File: src/rtl/ps2_pkg.sv
// Shared types and constants for the PS/2 keyboard front end: receiver states,
// scancodes of the mapped keys and the button bit positions in the paddle vectors.
package ps2_pkg;

    typedef enum logic [1:0] {
        IDLE   = 2'd0,
        DATA   = 2'd1,
        PARITY = 2'd2,
        STOP   = 2'd3
    } rx_state_t;

    // Prefix and break codes
    localparam logic [7:0] SC_E0 = 8'hE0;
    localparam logic [7:0] SC_F0 = 8'hF0;

    // Left paddle: W S A D (set 2, non-extended)
    localparam logic [7:0] SC_W = 8'h1D;
    localparam logic [7:0] SC_S = 8'h1B;
    localparam logic [7:0] SC_A = 8'h1C;
    localparam logic [7:0] SC_D = 8'h23;

    // Right paddle: arrow keys, low byte after an E0 prefix
    localparam logic [7:0] SC_UP    = 8'h75;
    localparam logic [7:0] SC_DOWN  = 8'h72;
    localparam logic [7:0] SC_LEFT  = 8'h6B;
    localparam logic [7:0] SC_RIGHT = 8'h74;

    localparam int BTN_UP    = 0;
    localparam int BTN_DOWN  = 1;
    localparam int BTN_LEFT  = 2;
    localparam int BTN_RIGHT = 3;

endpackage

File: src/rtl/ps2_rx.sv
// PS/2 device-to-host frame receiver: pin synchronizers, clock glitch filter,
// frame FSM and, when PS2_TIMEOUT_EN is defined, a mid-frame stall timeout.
//
// state  | meaning
// IDLE   | waiting for the start bit edge
// DATA   | shifting in 8 data bits, LSB first
// PARITY | capturing the odd parity bit
// STOP   | checking stop bit and parity, then back to IDLE
module ps2_rx
    import ps2_pkg::*;
#(
    parameter int FILTER_LEN     = 8,
    parameter int TIMEOUT_CYCLES = 20000
) (
    input  logic       clk,
    input  logic       reset,
    input  logic       ps2_clk,
    input  logic       ps2_data,
    output logic       byte_valid,
    output logic [7:0] byte_data,
    output logic       frame_err
);

    logic [1:0]            clk_sync;
    logic [1:0]            data_sync;
    logic [FILTER_LEN-1:0] filt;
    logic                  clk_filt;
    logic                  fall;
    logic                  data_s;
    logic                  tmo_fire;

    rx_state_t  state;
    logic [2:0] bit_cnt;
    logic [7:0] shreg;
    logic       par_bit;

    // The bus idles high, so synchronizers and filter come out of reset high.
    always_ff @(posedge clk or posedge reset) begin
        if (reset) begin
            clk_sync  <= 2'b11;
            data_sync <= 2'b11;
            filt      <= '1;
            clk_filt  <= 1'b1;
        end else begin
            clk_sync  <= {clk_sync[0], ps2_clk};
            data_sync <= {data_sync[0], ps2_data};
            filt      <= {filt[FILTER_LEN-2:0], clk_sync[1]};
            if (&filt)
                clk_filt <= 1'b1;
            else if (~|filt)
                clk_filt <= 1'b0;
        end
    end

    assign fall   = clk_filt & ~|filt;
    assign data_s = data_sync[1];

`ifdef PS2_TIMEOUT_EN
    localparam int TMO_W = $clog2(TIMEOUT_CYCLES + 1);

    logic [TMO_W-1:0] tmo_cnt;

    // Down-counter reloaded on every edge and in IDLE; terminal count aborts the frame.
    always_ff @(posedge clk or posedge reset) begin
        if (reset)
            tmo_cnt <= '0;
        else if (state == IDLE || fall)
            tmo_cnt <= TMO_W'(TIMEOUT_CYCLES);
        else if (tmo_cnt != '0)
            tmo_cnt <= tmo_cnt - 1'b1;
    end

    assign tmo_fire = (state != IDLE) && (tmo_cnt == '0);
`else
    logic unused_tmo;

    assign unused_tmo = (TIMEOUT_CYCLES != 0);
    assign tmo_fire   = 1'b0;
`endif

    // A filtered edge takes priority over a timeout expiring in the same cycle.
    always_ff @(posedge clk or posedge reset) begin
        if (reset) begin
            state      <= IDLE;
            bit_cnt    <= '0;
            shreg      <= '0;
            par_bit    <= 1'b0;
            byte_valid <= 1'b0;
            byte_data  <= '0;
            frame_err  <= 1'b0;
        end else begin
            byte_valid <= 1'b0;
            frame_err  <= 1'b0;
            if (fall) begin
                case (state)
                    IDLE: begin
                        if (!data_s) begin
                            state   <= DATA;
                            bit_cnt <= '0;
                        end else begin
                            frame_err <= 1'b1;
                        end
                    end
                    DATA: begin
                        shreg   <= {data_s, shreg[7:1]};
                        bit_cnt <= bit_cnt + 1'b1;
                        if (bit_cnt == 3'd7)
                            state <= PARITY;
                    end
                    PARITY: begin
                        par_bit <= data_s;
                        state   <= STOP;
                    end
                    STOP: begin
                        state <= IDLE;
                        if ((^{shreg, par_bit}) && data_s) begin
                            byte_valid <= 1'b1;
                            byte_data  <= shreg;
                        end else begin
                            frame_err <= 1'b1;
                        end
                    end
                    default: state <= IDLE;
                endcase
            end else if (tmo_fire) begin
                state     <= IDLE;
                frame_err <= 1'b1;
            end
        end
    end

endmodule

File: src/rtl/ps2_bar_keys.sv
// PS/2 keyboard to paddle buttons: decodes make/break/E0 scancodes into held-key levels.
// Build option: PS2_TIMEOUT_EN enables the receiver's stalled-frame timeout.
module ps2_bar_keys
    import ps2_pkg::*;
#(
    parameter int FILTER_LEN     = 8,
    parameter int TIMEOUT_CYCLES = 20000
) (
    input  logic       clk,
    input  logic       reset,
    input  logic       ps2_clk,
    input  logic       ps2_data,
    output logic [3:0] l_bar_buttons,
    output logic [3:0] r_bar_buttons,
    output logic       frame_err
);

    logic       byte_valid;
    logic [7:0] byte_data;
    logic       ext_pend;
    logic       brk_pend;

    ps2_rx #(
        .FILTER_LEN     (FILTER_LEN),
        .TIMEOUT_CYCLES (TIMEOUT_CYCLES)
    ) u_rx (
        .clk        (clk),
        .reset      (reset),
        .ps2_clk    (ps2_clk),
        .ps2_data   (ps2_data),
        .byte_valid (byte_valid),
        .byte_data  (byte_data),
        .frame_err  (frame_err)
    );

    // A dropped frame may have carried a prefix, so the pending flags are discarded with it.
    always_ff @(posedge clk or posedge reset) begin
        if (reset) begin
            ext_pend      <= 1'b0;
            brk_pend      <= 1'b0;
            l_bar_buttons <= '0;
            r_bar_buttons <= '0;
        end else if (byte_valid) begin
            if (byte_data == SC_E0) begin
                ext_pend <= 1'b1;
            end else if (byte_data == SC_F0) begin
                brk_pend <= 1'b1;
            end else begin
                if (!ext_pend) begin
                    case (byte_data)
                        SC_W:    l_bar_buttons[BTN_UP]    <= ~brk_pend;
                        SC_S:    l_bar_buttons[BTN_DOWN]  <= ~brk_pend;
                        SC_A:    l_bar_buttons[BTN_LEFT]  <= ~brk_pend;
                        SC_D:    l_bar_buttons[BTN_RIGHT] <= ~brk_pend;
                        default: ;
                    endcase
                end else begin
                    case (byte_data)
                        SC_UP:    r_bar_buttons[BTN_UP]    <= ~brk_pend;
                        SC_DOWN:  r_bar_buttons[BTN_DOWN]  <= ~brk_pend;
                        SC_LEFT:  r_bar_buttons[BTN_LEFT]  <= ~brk_pend;
                        SC_RIGHT: r_bar_buttons[BTN_RIGHT] <= ~brk_pend;
                        default:  ;
                    endcase
                end
                ext_pend <= 1'b0;
                brk_pend <= 1'b0;
            end
        end else if (frame_err) begin
            ext_pend <= 1'b0;
            brk_pend <= 1'b0;
        end
    end

endmodule

File: config.mk
export PLATFORM = asap7
export DESIGN_NAME = ps2_bar_keys
export DESIGN_NICKNAME = d
export VERILOG_FILES = /design/src/rtl/ps2_pkg.sv /design/src/rtl/ps2_rx.sv /design/src/rtl/ps2_bar_keys.sv
export SDC_FILE = /design/constraint.sdc
export NUM_CORES = 1
export LEC_CHECK = 0
export ABC_AREA = 1
export ABC_CLOCK_PERIOD_IN_PS = 380
export BUFFER_PORTS_ARGS = -buffer_cell BUFx2_ASAP7_75t_R
export CORE_MARGIN = 1.5
export CORE_UTILIZATION = 40
export CORNER = WC
export CTS_CLUSTER_DIAMETER = 40
export CTS_CLUSTER_SIZE = 40
export DETAILED_ROUTE_END_ITERATION = 6
export GPL_TIMING_DRIVEN = 0
export PLACE_DENSITY = 0.58
export RECOVER_POWER = 50
export SETUP_SLACK_MARGIN = 30.0
export SLEW_MARGIN = 20
export SYNTH_ARGS = -nofsm -noshare
export SYNTH_HDL_FRONTEND = slang
export SYNTH_SLANG_ARGS = --single-unit
File: constraint.sdc
# times in ps, capacitances in fF
create_clock -name clk -period 380 [get_ports clk]
set_clock_uncertainty 20 [all_clocks]
set_input_delay 38 -clock clk [delete_from_list [all_inputs] [get_ports clk]]
set_output_delay 38 -clock clk [all_outputs]
set_load 0.5 [all_outputs]
Yosys cells after proc, flatten, opt, wreduce, memory -nomap -nowiden
Index checks and enable logic that the tools add are counted.

storage, ports and cells
  output and inout bits = 9
  register bits = 47
  input port bits = 4

cells by class
  $add $sub $neg = 1
  mux-type cells = 22
  equal/unequal tests = 19
  bitwise operators = 5
  reduce and logical (&&, ||, !) cells = 23

operator list
  kind                   count
  $reduce_and A5 Y1      8
  $eq A8 B7 Y1 const B   4
  $eq A8 B5 Y1 const B   3
  $eq A8 B8 Y1 const B   2
  $mux W1                15
  $reduce_and A3 Y1      3
  $reduce_xor A9 Y1      1
  $eq A8 B6 Y1 const B   1
  $pmux W2 S4            1
  $reduce_and A2 Y1      4
  $reduce_and A8 Y1      1
  $reduce_or A8 Y1       1
  $mux W2                3
  $pmux W3 S2            1
  $eq A2 B2 Y1 const B   2
  $ne A2 B1 Y1 const B   2
  $ne A2 B2 Y1 const B   2
  $not A1 Y1             4
  $reduce_bool A2 Y1     2
  $add A3 B1 Y3 const B  1
  $eq A3 B3 Y1 const B   1
  $mux W3                1
  $ne A3 B3 Y1 const B   1
  $eq A2 B1 Y1 const B   1
  5 further kinds        5

Longest topological paths before layout
Gate-level depths: netlist of the first run.

  word-level depth = 5
  mapped depth = 8
  gate-level depth less buffers = 8

Cells and area by module
A second synthesis of the first run with hierarchy kept.

second synthesis, totals
  cells, all modules = 294
  area total of the unflattened synthesis = 41.830 um^2

modules (own cells, without submodules)
  module        cells each  area each (um^2)  times used  seq. area each (um^2)
  ps2_rx        179         27.585            1           14.026
  ps2_bar_keys  115         14.245            1           3.791

Least setup slack after synthesis of the first run
No wires, ideal clock.

  path type = reg2reg
  start = register u_rx.shreg[3]
  end = register u_rx.byte_data[4]
  cell stages (with the launch flop) = 9
  clock period less this slack = 432.3 ps
  arrival time = 376.2 ps
  required time = 323.9 ps
  path slack = -52.3 ps
  path through = DFFASRHQNx1 > XOR2x2 > XOR2x1 > XOR2x1 > INVx2 > NAND2x2 > NAND2x2 > OAI21x1 > NAND2x2

between the ends
  longest elaborated chain between the ends = 3

RTL lines
  element                             line           RTL
  from (decl)                         ps2_rx.sv:34   logic [7:0] shreg;
  from (signal assigned)              ps2_rx.sv:105  shreg <= {data_s, shreg[7:1]};
  $reduce_xor A9 Y1                   ps2_rx.sv:116  if ((^{shreg, par_bit}) && data_s) begin
  $logic_and A1 B1 Y1                 ps2_rx.sv:116
  $reduce_and A3 Y1 (no source line)  -
  to (signal assigned)                ps2_rx.sv:118  byte_data <= shreg;
  to (decl)                           ps2_rx.sv:20   output logic [7:0] byte_data,

Every way passes these cells.
A chain may end at the register's enable or synchronous reset.

Worst setup path after layout of the first run
  start = register u_rx.shreg[5]
  end = register u_rx.byte_data[2]

The elaborated chain is that of the path after synthesis.

==> impl_metrics.env, run 1 <==
export IMPL_rows=35
export IMPL_min_period_ps=444
export IMPL_io_buffers=12
export IMPL_seq_area_frac_synth_pct=48.4
export IMPL_grt_pass1_vias=2482
export IMPL_initial_core_util_pct=40.7
export IMPL_pwr_share_seq_pct=49.1
export IMPL_cp_data_arrival_time_ps=484
export IMPL_setup_violations=13
export IMPL_syn_cell_area_um2=36.8
export IMPL_diodes=0
export IMPL_violations="negative setup slack"
export IMPL_p_switching_uw=48.4
export IMPL_root_buffer="BUFx2"
export IMPL_p_leak_nw=576
export IMPL_maxCapViolations=0
export IMPL_maxSlewHeadroom_pct=48.3
export IMPL_gp_congestion=0.520
export IMPL_grt_setup_unrepaired="yes"
export IMPL_dieWidth_um=12.6
export IMPL_synthAdderAreaFrac_pct=0
export IMPL_io_pins=13
export IMPL_grt_usage_pct=5.12
export IMPL_end_kind="register"
export IMPL_cts_tree="done"
export IMPL_yosysWarnings=1
export IMPL_p_per_area_nw_per_um2=3000
export IMPL_max_freq_mhz=2250
export IMPL_hold_viol_final=0
export IMPL_wirelength_um=622
export IMPL_dieArea_um2=158
export IMPL_power_uw=146
export IMPL_power_frac_comb_pct=9.6
export IMPL_nNetsFinal=389
export IMPL_internal_power_uw=97.1
export IMPL_min_path_type="in2async"
export IMPL_initialDrtViolationCount=75
export IMPL_dpl_cell_count=386
export IMPL_syn_inst=256
export IMPL_synth_top_area_share_pct=48.4
export IMPL_yosys_area_share_simple_pct=27.7
export IMPL_irDropWorstVdd_uv=1130
export IMPL_syn_area_per_cell_um2=0.144
export IMPL_worstMarginPinSlew_ps=165
export IMPL_grt_pass1_wl_mm=1.11
export IMPL_drc_errors=0
export IMPL_switching_share_pct=33.1
export IMPL_die_y_um=12.6
export IMPL_synth_comb_area_leader="simple AND/OR/NAND/NOR gates"
export IMPL_maxSlewViolCount=0
export IMPL_setup_tns_final_ps=-659
export IMPL_dr_pass1_iters=2
export IMPL_dp_hpwl_um=435
export IMPL_wl_per_cell_um=1.36
export IMPL_clockPowerShare_pct=41.3
export IMPL_fin_cells=456
export IMPL_insertion_delay_ps=87
export IMPL_cp_max_fo=8
export IMPL_cts_buffers=5
export IMPL_period_share_pct=117
export IMPL_startpoint_type="register"
export IMPL_ant_nets=0
export IMPL_worst_slack_ps=-64.5
export IMPL_vias=2547
export IMPL_final_common_cell="BUFx2"
export IMPL_clk_path_buf_depth=2
export IMPL_ys_seq_elements=47
export IMPL_critPathKind="reg2reg"
export IMPL_synth_area_top_cells="DFFASRHQNx1 48%, INVx1 6.1%, AND3x1 4.8%"
export IMPL_synth_area_leader_cell="DFFASRHQNx1"
export IMPL_drive_above_1_share_pct=36.5
export IMPL_worstPathRequired_ps=419
export IMPL_vias_per_cell=5.59
export IMPL_cts_sinks=47
export IMPL_grt_max_degree=24
export IMPL_synth_xor_area_share_pct=5.35
export IMPL_dpl_cell_area_um2=42.6
export IMPL_area_delta_synth_final_pct=32.3
export IMPL_path_clk_slew_ps=73
export IMPL_most_common_layout_cells="61 x BUFx2, 47 x DFFASRHQNx1, 47 x TIEHIx1, 41 x INVx1, 18 x AO21x1"
export IMPL_core_um2=90.3
export IMPL_final_area_um2=48.7
export IMPL_grt_overflow_total=0
export IMPL_synth_distinct_cells=25
export IMPL_status="finished, violations left"
export IMPL_synth_compound_area_share_pct=11.4
export IMPL_post_route_util_pct=53.9
export IMPL_h_tree_depth=2
==> routing by layer <==
layer / vias to the layer above / track usage (%) / part of all wire [%] / wire [um]
M7: - / 0 / 0 / 0
M6: 0 / 0 / 0 / 0
M5: 0 / 1.11 / 1.3 / 8
M4: 9 / 1.45 / 6.1 / 38
M3: 90 / 11.0 / 54 / 335
M2: 1428 / 11.3 / 39 / 240
M1: 1020 / - / - / -
==> cell type report <==
type	instances	area [um^2]
tie	47	2.06
clock inverter	2	0.175
inverter	53	2.55
sequential	47	17.8
buffer	3	0.292
clock buffer	6	0.569
fill	491	41.7
multi-input combinational	153	17.1
timing repair buffer	75	6.07
tap	70	2.04
==> per-stage QoR <==
stage               hold WS, ps  setup slack, ps
floorplan                -0.857            -51.0
global placement           24.9            -73.4
detailed placement         24.9            -74.8
CTS                        1.79            -65.6
global route               4.06            -84.9
finish                     3.03            -64.5
==> final timing paths <==
kind	from	endpoint	slack, ps	depth (start not counted)
max	u_rx.shreg[5]	u_rx.byte_data[2]	-64	9
min	reset	u_rx.filt[2]	3	5
max reg2reg	u_rx.shreg[5]	u_rx.byte_data[2]	-64	9
min reg2reg	u_rx.data_sync[0]	u_rx.data_sync[1]	38	1
max in group asynchronous	reset	u_rx.data_sync[1]	195	5
min in group clk	ps2_clk	u_rx.clk_sync[0]	24	5
==> state kept, by name, summed over array words and instances (netlist names) <==
register and count:
u_rx.state 2, r_bar_buttons 4, u_rx.byte_valid 1, brk_pend 1, u_rx.byte_data 8, u_rx.filt 8, u_rx.frame_err 1, ext_pend 1
u_rx.clk_filt 1, u_rx.data_sync 2, l_bar_buttons 4, u_rx.bit_cnt 3, u_rx.par_bit 1, u_rx.shreg 8, u_rx.clk_sync 2
==> power by group through the flow <==
| stage | Combinational (mW) | Clock [mW] | Sequential [mW] |
|---|---|---|---|
| after global routing | 0.0152 | 0.0657 | 0.0718 |
| after CTS | 0.0148 | 0.0616 | 0.0717 |
| after floorplan | 0.00713 | 0 | 0.0747 |
| after global placement | 0.00824 | 0 | 0.0750 |
| final | 0.0141 | 0.0603 | 0.0717 |
| after detailed placement | 0.00986 | 0 | 0.0750 |
==> cells in the mapped netlist <==
| cell | instances |
|---|---|
| XOR2x1 | 3 |
| OA21x2 | 4 |
| AND4x1 | 6 |
| AND5x1 | 3 |
| NOR2x1 | 17 |
| OR5x1 | 1 |
| XOR2x2 | 6 |
| AND2x2 | 12 |
| INVx1 | 51 |
| XNOR2x2 | 3 |
| NAND2x1 | 16 |
| INVx2 | 2 |
| AO21x1 | 18 |
| OAI21x1 | 12 |
| NAND2x2 | 9 |
| DFFASRHQNx1 | 47 |
| AND3x1 | 20 |
| NOR3x1 | 1 |
| AOI21x1 | 7 |
| OR4x1 | 4 |
| NAND3x1 | 8 |
| TIEHIx1 | 1 |
| NOR2x2 | 1 |
| AND4x2 | 1 |
| BUFx2 | 3 |
==> cell families after synthesis <==
family | after synthesis
other | 1
AOI/OAI and AO/OA | 41
DFF | 47
xor gates and xnor gates | 12
and+or+nand+nor | 99
buffers and inverters | 56
==> critical path, stage by stage, from the launching register on <==
cell,delay (ps)
DFFASRHQNx1,111
BUFx3,39
XNOR2x2,49
NAND2x1,17
AOI21x1,19
NOR2x1,26
AND2x2,38
NOR2x2,44
NAND3x1,32
NAND2x2,22
==> repair_timing <==
item	4_1_cts	5_1_grt
endpoints found under the hold margin	49	0
setup buffers	44	6
gates resized for setup	22	9
endpoints found under the setup margin	31	32
gates cloned	1	0
hold buffers	11	0
pin swaps	21	16
Note: power is estimated with default switching activity, not from simulation.
==> run 2, diff against run 1 <==
--- a/config.mk
+++ b/config.mk
@@ -8,6 +8,8 @@
 export ABC_AREA = 1
 export ABC_CLOCK_PERIOD_IN_PS = 380
 export BUFFER_PORTS_ARGS = -buffer_cell BUFx2_ASAP7_75t_R
+export CELL_PAD_IN_SITES_DETAIL_PLACEMENT = 0
+export CELL_PAD_IN_SITES_GLOBAL_PLACEMENT = 1
 export CORE_MARGIN = 1.5
 export CORE_UTILIZATION = 40
 export CORNER = WC
@@ -15,7 +17,7 @@
 export CTS_CLUSTER_SIZE = 40
 export DETAILED_ROUTE_END_ITERATION = 6
 export GPL_TIMING_DRIVEN = 0
-export PLACE_DENSITY = 0.58
+export PLACE_DENSITY = 0.68
 export RECOVER_POWER = 50
 export SETUP_SLACK_MARGIN = 30.0
 export SLEW_MARGIN = 20
==> impl_metrics.env, run 2 (synthesis gave the netlist of run 1 again) <==
export IMPL_min_period_ps=445
export IMPL_root_buffer="BUFx2"
export IMPL_grt_pass1_vias=2397
export IMPL_path_cells="XOR2x2 -> XOR2x1 -> XOR2x1 -> AOI21x1 -> NAND2x2 -> OAI21x1 -> NAND2x2"
export IMPL_maxSlewHeadroom_pct=55.6
export IMPL_gp_congestion=0.508
export IMPL_cp_top_family="XOR/XNOR gates"
export IMPL_vias_per_cell=5.40
export IMPL_path_clk_slew_ps=73
export IMPL_p_leak_nw=579
export IMPL_worst_slack_ps=-65.0
export IMPL_drc_errors=0
export IMPL_hold_viol_final=0
export IMPL_dr_pass1_iters=3
export IMPL_grt_pass1_wl_mm=1.05
export IMPL_worstMarginPinSlew_ps=142
export IMPL_io_buffers=12
export IMPL_worstPathRequired_ps=421
export IMPL_final_common_cell="BUFx2"
export IMPL_slowest_delay_ps=113
export IMPL_diodes=0
export IMPL_h_tree_depth=2
export IMPL_wirelength_um=608
export IMPL_violations="negative setup slack"
export IMPL_area_delta_synth_final_pct=32.5
export IMPL_crit_path_top_delay_cell="DFFASRHQNx1"
export IMPL_cp_max_fo=4
export IMPL_rows=35
export IMPL_period_share_pct=117
export IMPL_ant_nets=0
export IMPL_irDropWorstVdd_uv=1600
export IMPL_cts_tree="done"
export IMPL_status="finished, violations left"
export IMPL_cts_sinks=47
export IMPL_dieArea_um2=158
export IMPL_die_y_um=12.6
export IMPL_grt_max_degree=20
export IMPL_startpoint_type="register"
export IMPL_grt_usage_pct=4.89
export IMPL_reg_top3="u_rx.byte_data: 8 flops, u_rx.filt: 8 flops, u_rx.shreg: 8 flops"
export IMPL_io_pins=13
export IMPL_initial_core_util_pct=40.7
export IMPL_cts_buffers=5
export IMPL_wl_per_cell_um=1.35
export IMPL_core_um2=90.3
export IMPL_maxCapViolations=0
export IMPL_grt_setup_unrepaired="yes"
export IMPL_holdWs_ps=20.4
export IMPL_vias=2442
export IMPL_maxSlewViolCount=0
export IMPL_cp_data_arrival_time_ps=486
export IMPL_nNetsFinal=385
export IMPL_crit_buf_inv=0
export IMPL_initialDrtViolationCount=21
export IMPL_p_per_area_nw_per_um2=3060
export IMPL_dieWidth_um=12.6
export IMPL_clk_path_buf_depth=2
export IMPL_most_common_layout_cells="57 x BUFx2, 47 x DFFASRHQNx1, 47 x TIEHIx1, 41 x INVx1, 18 x AO21x1"
export IMPL_drive_above_1_share_pct=35.9
export IMPL_dp_hpwl_um=440
export IMPL_critPathKind="reg2reg"
export IMPL_grt_overflow_total=0
export IMPL_max_freq_mhz=2250
export IMPL_insertion_delay_ps=89
export IMPL_min_path_type="in2reg"
export IMPL_end_kind="register"
export IMPL_dp_slack_ps=-73.7
export IMPL_setup_violations=24
==> run 2: cell types whose count changed in the layout (fill, tap and decap cells not counted), sizes merged <==
cell     delta
INV         -1
CKINVDC     +1
BUF         -4
==> run 2: what timing repair did <==
action | 4_1_cts | 5_1_grt
endpoints found under the hold margin | 31 | 0
hold buffers | 12 | 0
setup endpoints to repair | 32 | 32
gates cloned | 1 | 0
setup buffers | 36 | 9
resized for setup | 17 | 17
pin swaps | 21 | 14
==> run 2: layout make-up <==
| cell class | count | area, um^2 |
|---|---|---|
| plain buffers | 3 | 0.292 |
| clock buffers | 6 | 0.569 |
| clock inverters | 2 | 0.423 |
| fillers | 507 | 41.6 |
| inverters | 53 | 2.55 |
| multi-input cells | 153 | 17.1 |
| flip-flops and latches | 47 | 17.8 |
| well taps | 70 | 2.04 |
| tie cells | 47 | 2.06 |
| repair buffers | 71 | 5.83 |
==> run 2: worst paths after layout <==
path | slack, ps | start | cells past startpoint | endpoint
max | -65 | u_rx.shreg[5] | 7 | u_rx.byte_data[2]
min | 20 | ps2_data | 5 | u_rx.data_sync[0]
max reg2reg | -65 | u_rx.shreg[5] | 7 | u_rx.byte_data[2]
min reg2reg | 45 | u_rx.clk_sync[1] | 1 | u_rx.filt[0]
max in group asynchronous | 86 | reset | 7 | u_rx.data_sync[0]
min in group asynchronous | 35 | reset | 6 | r_bar_buttons[2]
==> run 2: routing by layer <==
layer	GRT usage, %	routed length, um	vias to the layer above
M1	-	-	1012
M2	10.3	246	1372
M3	10.9	329	50
M4	1.28	23	8
M5	1.09	9	0
M6	0	0	0
M7	0	0	-
==> run 2: stage by stage <==
stage	utilization, %	power, mW	instances	instance area [um^2]	setup TNS [ps]
2_1_floorplan	-	0.0818	302	39.1	-445
3_3_place_gp	46.5	0.0832	384	42.0	-660
3_5_place_dp	47.1	0.0847	386	42.6	-671
4_1_cts	53.1	0.150	443	47.9	-738
5_1_grt	53.9	0.155	452	48.7	-1105
6_report	53.9	0.149	452	48.7	-815
==> run 2: worst reg2reg max path, stage by stage (launching register included) <==
cell and delay, ps:
DFFASRHQNx1 113, XOR2x2 70, XOR2x1 40, XOR2x1 49, AOI21x1 39, NAND2x2 42
OAI21x1 26, NAND2x2 22
==> run 2: where the power goes <==
part	internal (mW)	switching [mW]	total, mW
registers	0.0706	0.00161	0.0723
clock network	0.0228	0.0407	0.0635
logic	0.00478	0.00812	0.0134
==> run 3, diff against run 2 <==
--- a/config.mk
+++ b/config.mk
@@ -14,7 +14,7 @@
 export CORE_UTILIZATION = 40
 export CORNER = WC
 export CTS_CLUSTER_DIAMETER = 40
-export CTS_CLUSTER_SIZE = 40
+export CTS_CLUSTER_SIZE = 30
 export DETAILED_ROUTE_END_ITERATION = 6
 export GPL_TIMING_DRIVEN = 0
 export PLACE_DENSITY = 0.68
@@ -24,3 +24,4 @@
 export SYNTH_ARGS = -nofsm -noshare
 export SYNTH_HDL_FRONTEND = slang
 export SYNTH_SLANG_ARGS = --single-unit
+export TNS_END_PERCENT = 30
==> impl_metrics.env, run 3 (synthesis gave the netlist of run 1 again) <==
export IMPL_status="finished, violations left"
export IMPL_violations="negative setup slack"
export IMPL_h_tree_depth=2
export IMPL_worstMarginPinSlew_ps=139
export IMPL_cts_tree="done"
export IMPL_worstPathRequired_ps=419
export IMPL_io_buffers=12
export IMPL_setup_tns_final_ps=-663
export IMPL_diodes=0
export IMPL_clockPowerShare_pct=41.2
export IMPL_rr_worst_depth=8
export IMPL_irDropWorstVdd_uv=1340
export IMPL_reg2reg_slack_ps=-66
export IMPL_insertion_delay_ps=87
export IMPL_setup_violations=14
export IMPL_vias_per_cell=5.48
export IMPL_grt_usage_pct=4.68
export IMPL_gp_congestion=0.527
export IMPL_min_path_type="in2reg"
export IMPL_core_um2=90.3
export IMPL_cts_sinks=47
export IMPL_root_buffer="BUFx2"
export IMPL_pwr_share_seq_pct=50.9
export IMPL_dieWidth_um=12.6
export IMPL_grt_pass1_vias=2237
export IMPL_dieArea_um2=158
export IMPL_nNetsFinal=354
export IMPL_wl_per_cell_um=1.36
export IMPL_rr_endpoint="u_rx.byte_valid"
export IMPL_drc_errors=0
export IMPL_area_delta_synth_final_pct=23.2
export IMPL_maxSlewViolCount=0
export IMPL_grt_setup_unrepaired="yes"
export IMPL_rows=35
export IMPL_cts_buffers=5
export IMPL_maxSlewHeadroom_pct=56.5
export IMPL_cp_max_fo=5
export IMPL_path_clk_slew_ps=72
export IMPL_critPathCapture="u_rx.byte_valid"
export IMPL_dr_pass1_iters=2
export IMPL_grt_max_degree=19
export IMPL_startpoint_type="register"
export IMPL_internal_power_uw=94.2
export IMPL_reg2reg_from="u_rx.shreg[3]"
export IMPL_maxCapViolations=0
export IMPL_reg_top3="u_rx.byte_data: 8 flops, u_rx.filt: 8 flops, u_rx.shreg: 8 flops"
export IMPL_clk_path_buf_depth=2
export IMPL_period_share_pct=117
export IMPL_p_switching_uw=47.5
export IMPL_grt_pass1_wl_um=999
export IMPL_power_frac_comb_pct=7.9
export IMPL_grt_overflow_total=0
export IMPL_initial_core_util_pct=40.7
export IMPL_drive_above_1_share_pct=29.1
export IMPL_io_pins=13
export IMPL_vias=2305
export IMPL_holdWs_ps=20.6
export IMPL_critPathKind="reg2reg"
export IMPL_p_per_area_nw_per_um2=3140
export IMPL_end_kind="register"
export IMPL_max_freq_mhz=2240
export IMPL_dp_hpwl_um=443
export IMPL_cp_data_arrival_time_ps=485
export IMPL_worst_slack_ps=-65.9
export IMPL_most_common_layout_cells="47 x DFFASRHQNx1, 47 x TIEHIx1, 43 x INVx1, 42 x BUFx2"
export IMPL_initialDrtViolationCount=34
export IMPL_p_leak_nw=485
export IMPL_hold_viol_final=0
export IMPL_min_period_ps=446
export IMPL_die_y_um=12.6
export IMPL_switching_share_pct=33.4
export IMPL_ant_nets=0
export IMPL_wirelength_um=572
export IMPL_worstSetupStartpoint="u_rx.shreg[3]"
-- run 3: stage by stage --
step	power [mW]	setup WS (ps)	cells	utilization, %	instance area (um^2)
after floorplan	0.0818	-51.0	302	-	38.9
after global placement	0.0832	-110	384	46.3	41.8
after CTS	0.145	-64.2	420	50.5	45.6
after detailed placement	0.0847	-72.6	386	46.9	42.4
after global routing	0.149	-79.1	421	50.2	45.3
final	0.142	-65.9	421	50.2	45.3
-- run 3: how the worst min path moves through the flow --
stage / from / to / slack [ps] / cells after the start
after CTS: ps2_data / u_rx.data_sync[0] / 18 / 5
after detailed placement: ps2_data / u_rx.data_sync[0] / 25 / 1
after global placement: ps2_clk / u_rx.clk_sync[0] / 25 / 1
after global routing: ps2_data / u_rx.data_sync[0] / 13 / 5
final: ps2_clk / u_rx.clk_sync[0] / 21 / 5
after floorplan: ps2_clk / u_rx.clk_sync[0] / -0.9 / 0
-- run 3: worst max-delay path: stages, from the launching register on --
cell,delay (ps)
DFFASRHQNx1,112
XOR2x2,69
XOR2x1,40
XOR2x1,48
INVx2,21
NAND2x2,27
NAND2x2,30
BUFx3,38
NOR2x1,13
-- run 3: per-layer routing --
metal	GRT usage [%]	up-vias	part of all wire, %	routed length (um)
M3	10.1	55	53	302
M1	-	950	-	-
M4	1.35	10	3.8	22
M5	1.24	0	2.1	12
M6	0	0	0	0
M7	0	-	0	0
M2	9.96	1290	41	235
-- run 3: timing repair --
action                                 CTS  global route
hold buffers                            12             0
endpoints found under the hold margin   31             0
gates cloned                             1             0
pin swaps                               25            11
gates resized for setup                 18             2
setup buffers                           13             1
setup endpoints to repair               32            34
-- run 3: layout make-up --
type | count | area [um^2]
fill | 515 | 45.0
sequential | 47 | 17.8
multi-input combinational | 153 | 16.9
timing repair buffer | 40 | 2.99
inverter | 53 | 2.52
tie | 47 | 2.06
tap | 70 | 2.04
clock buffer | 6 | 0.539
buffer | 3 | 0.292
clock inverter | 2 | 0.190
-- run 3: power by group through the flow --
stage / clock network (mW) / registers, mW / logic, mW
after floorplan: 0 / 0.0747 / 0.00710
after global placement: 0 / 0.0750 / 0.00815
after detailed placement: 0 / 0.0750 / 0.00966
after CTS: 0.0601 / 0.0725 / 0.0123
after global routing: 0.0641 / 0.0726 / 0.0121
final: 0.0586 / 0.0725 / 0.0112
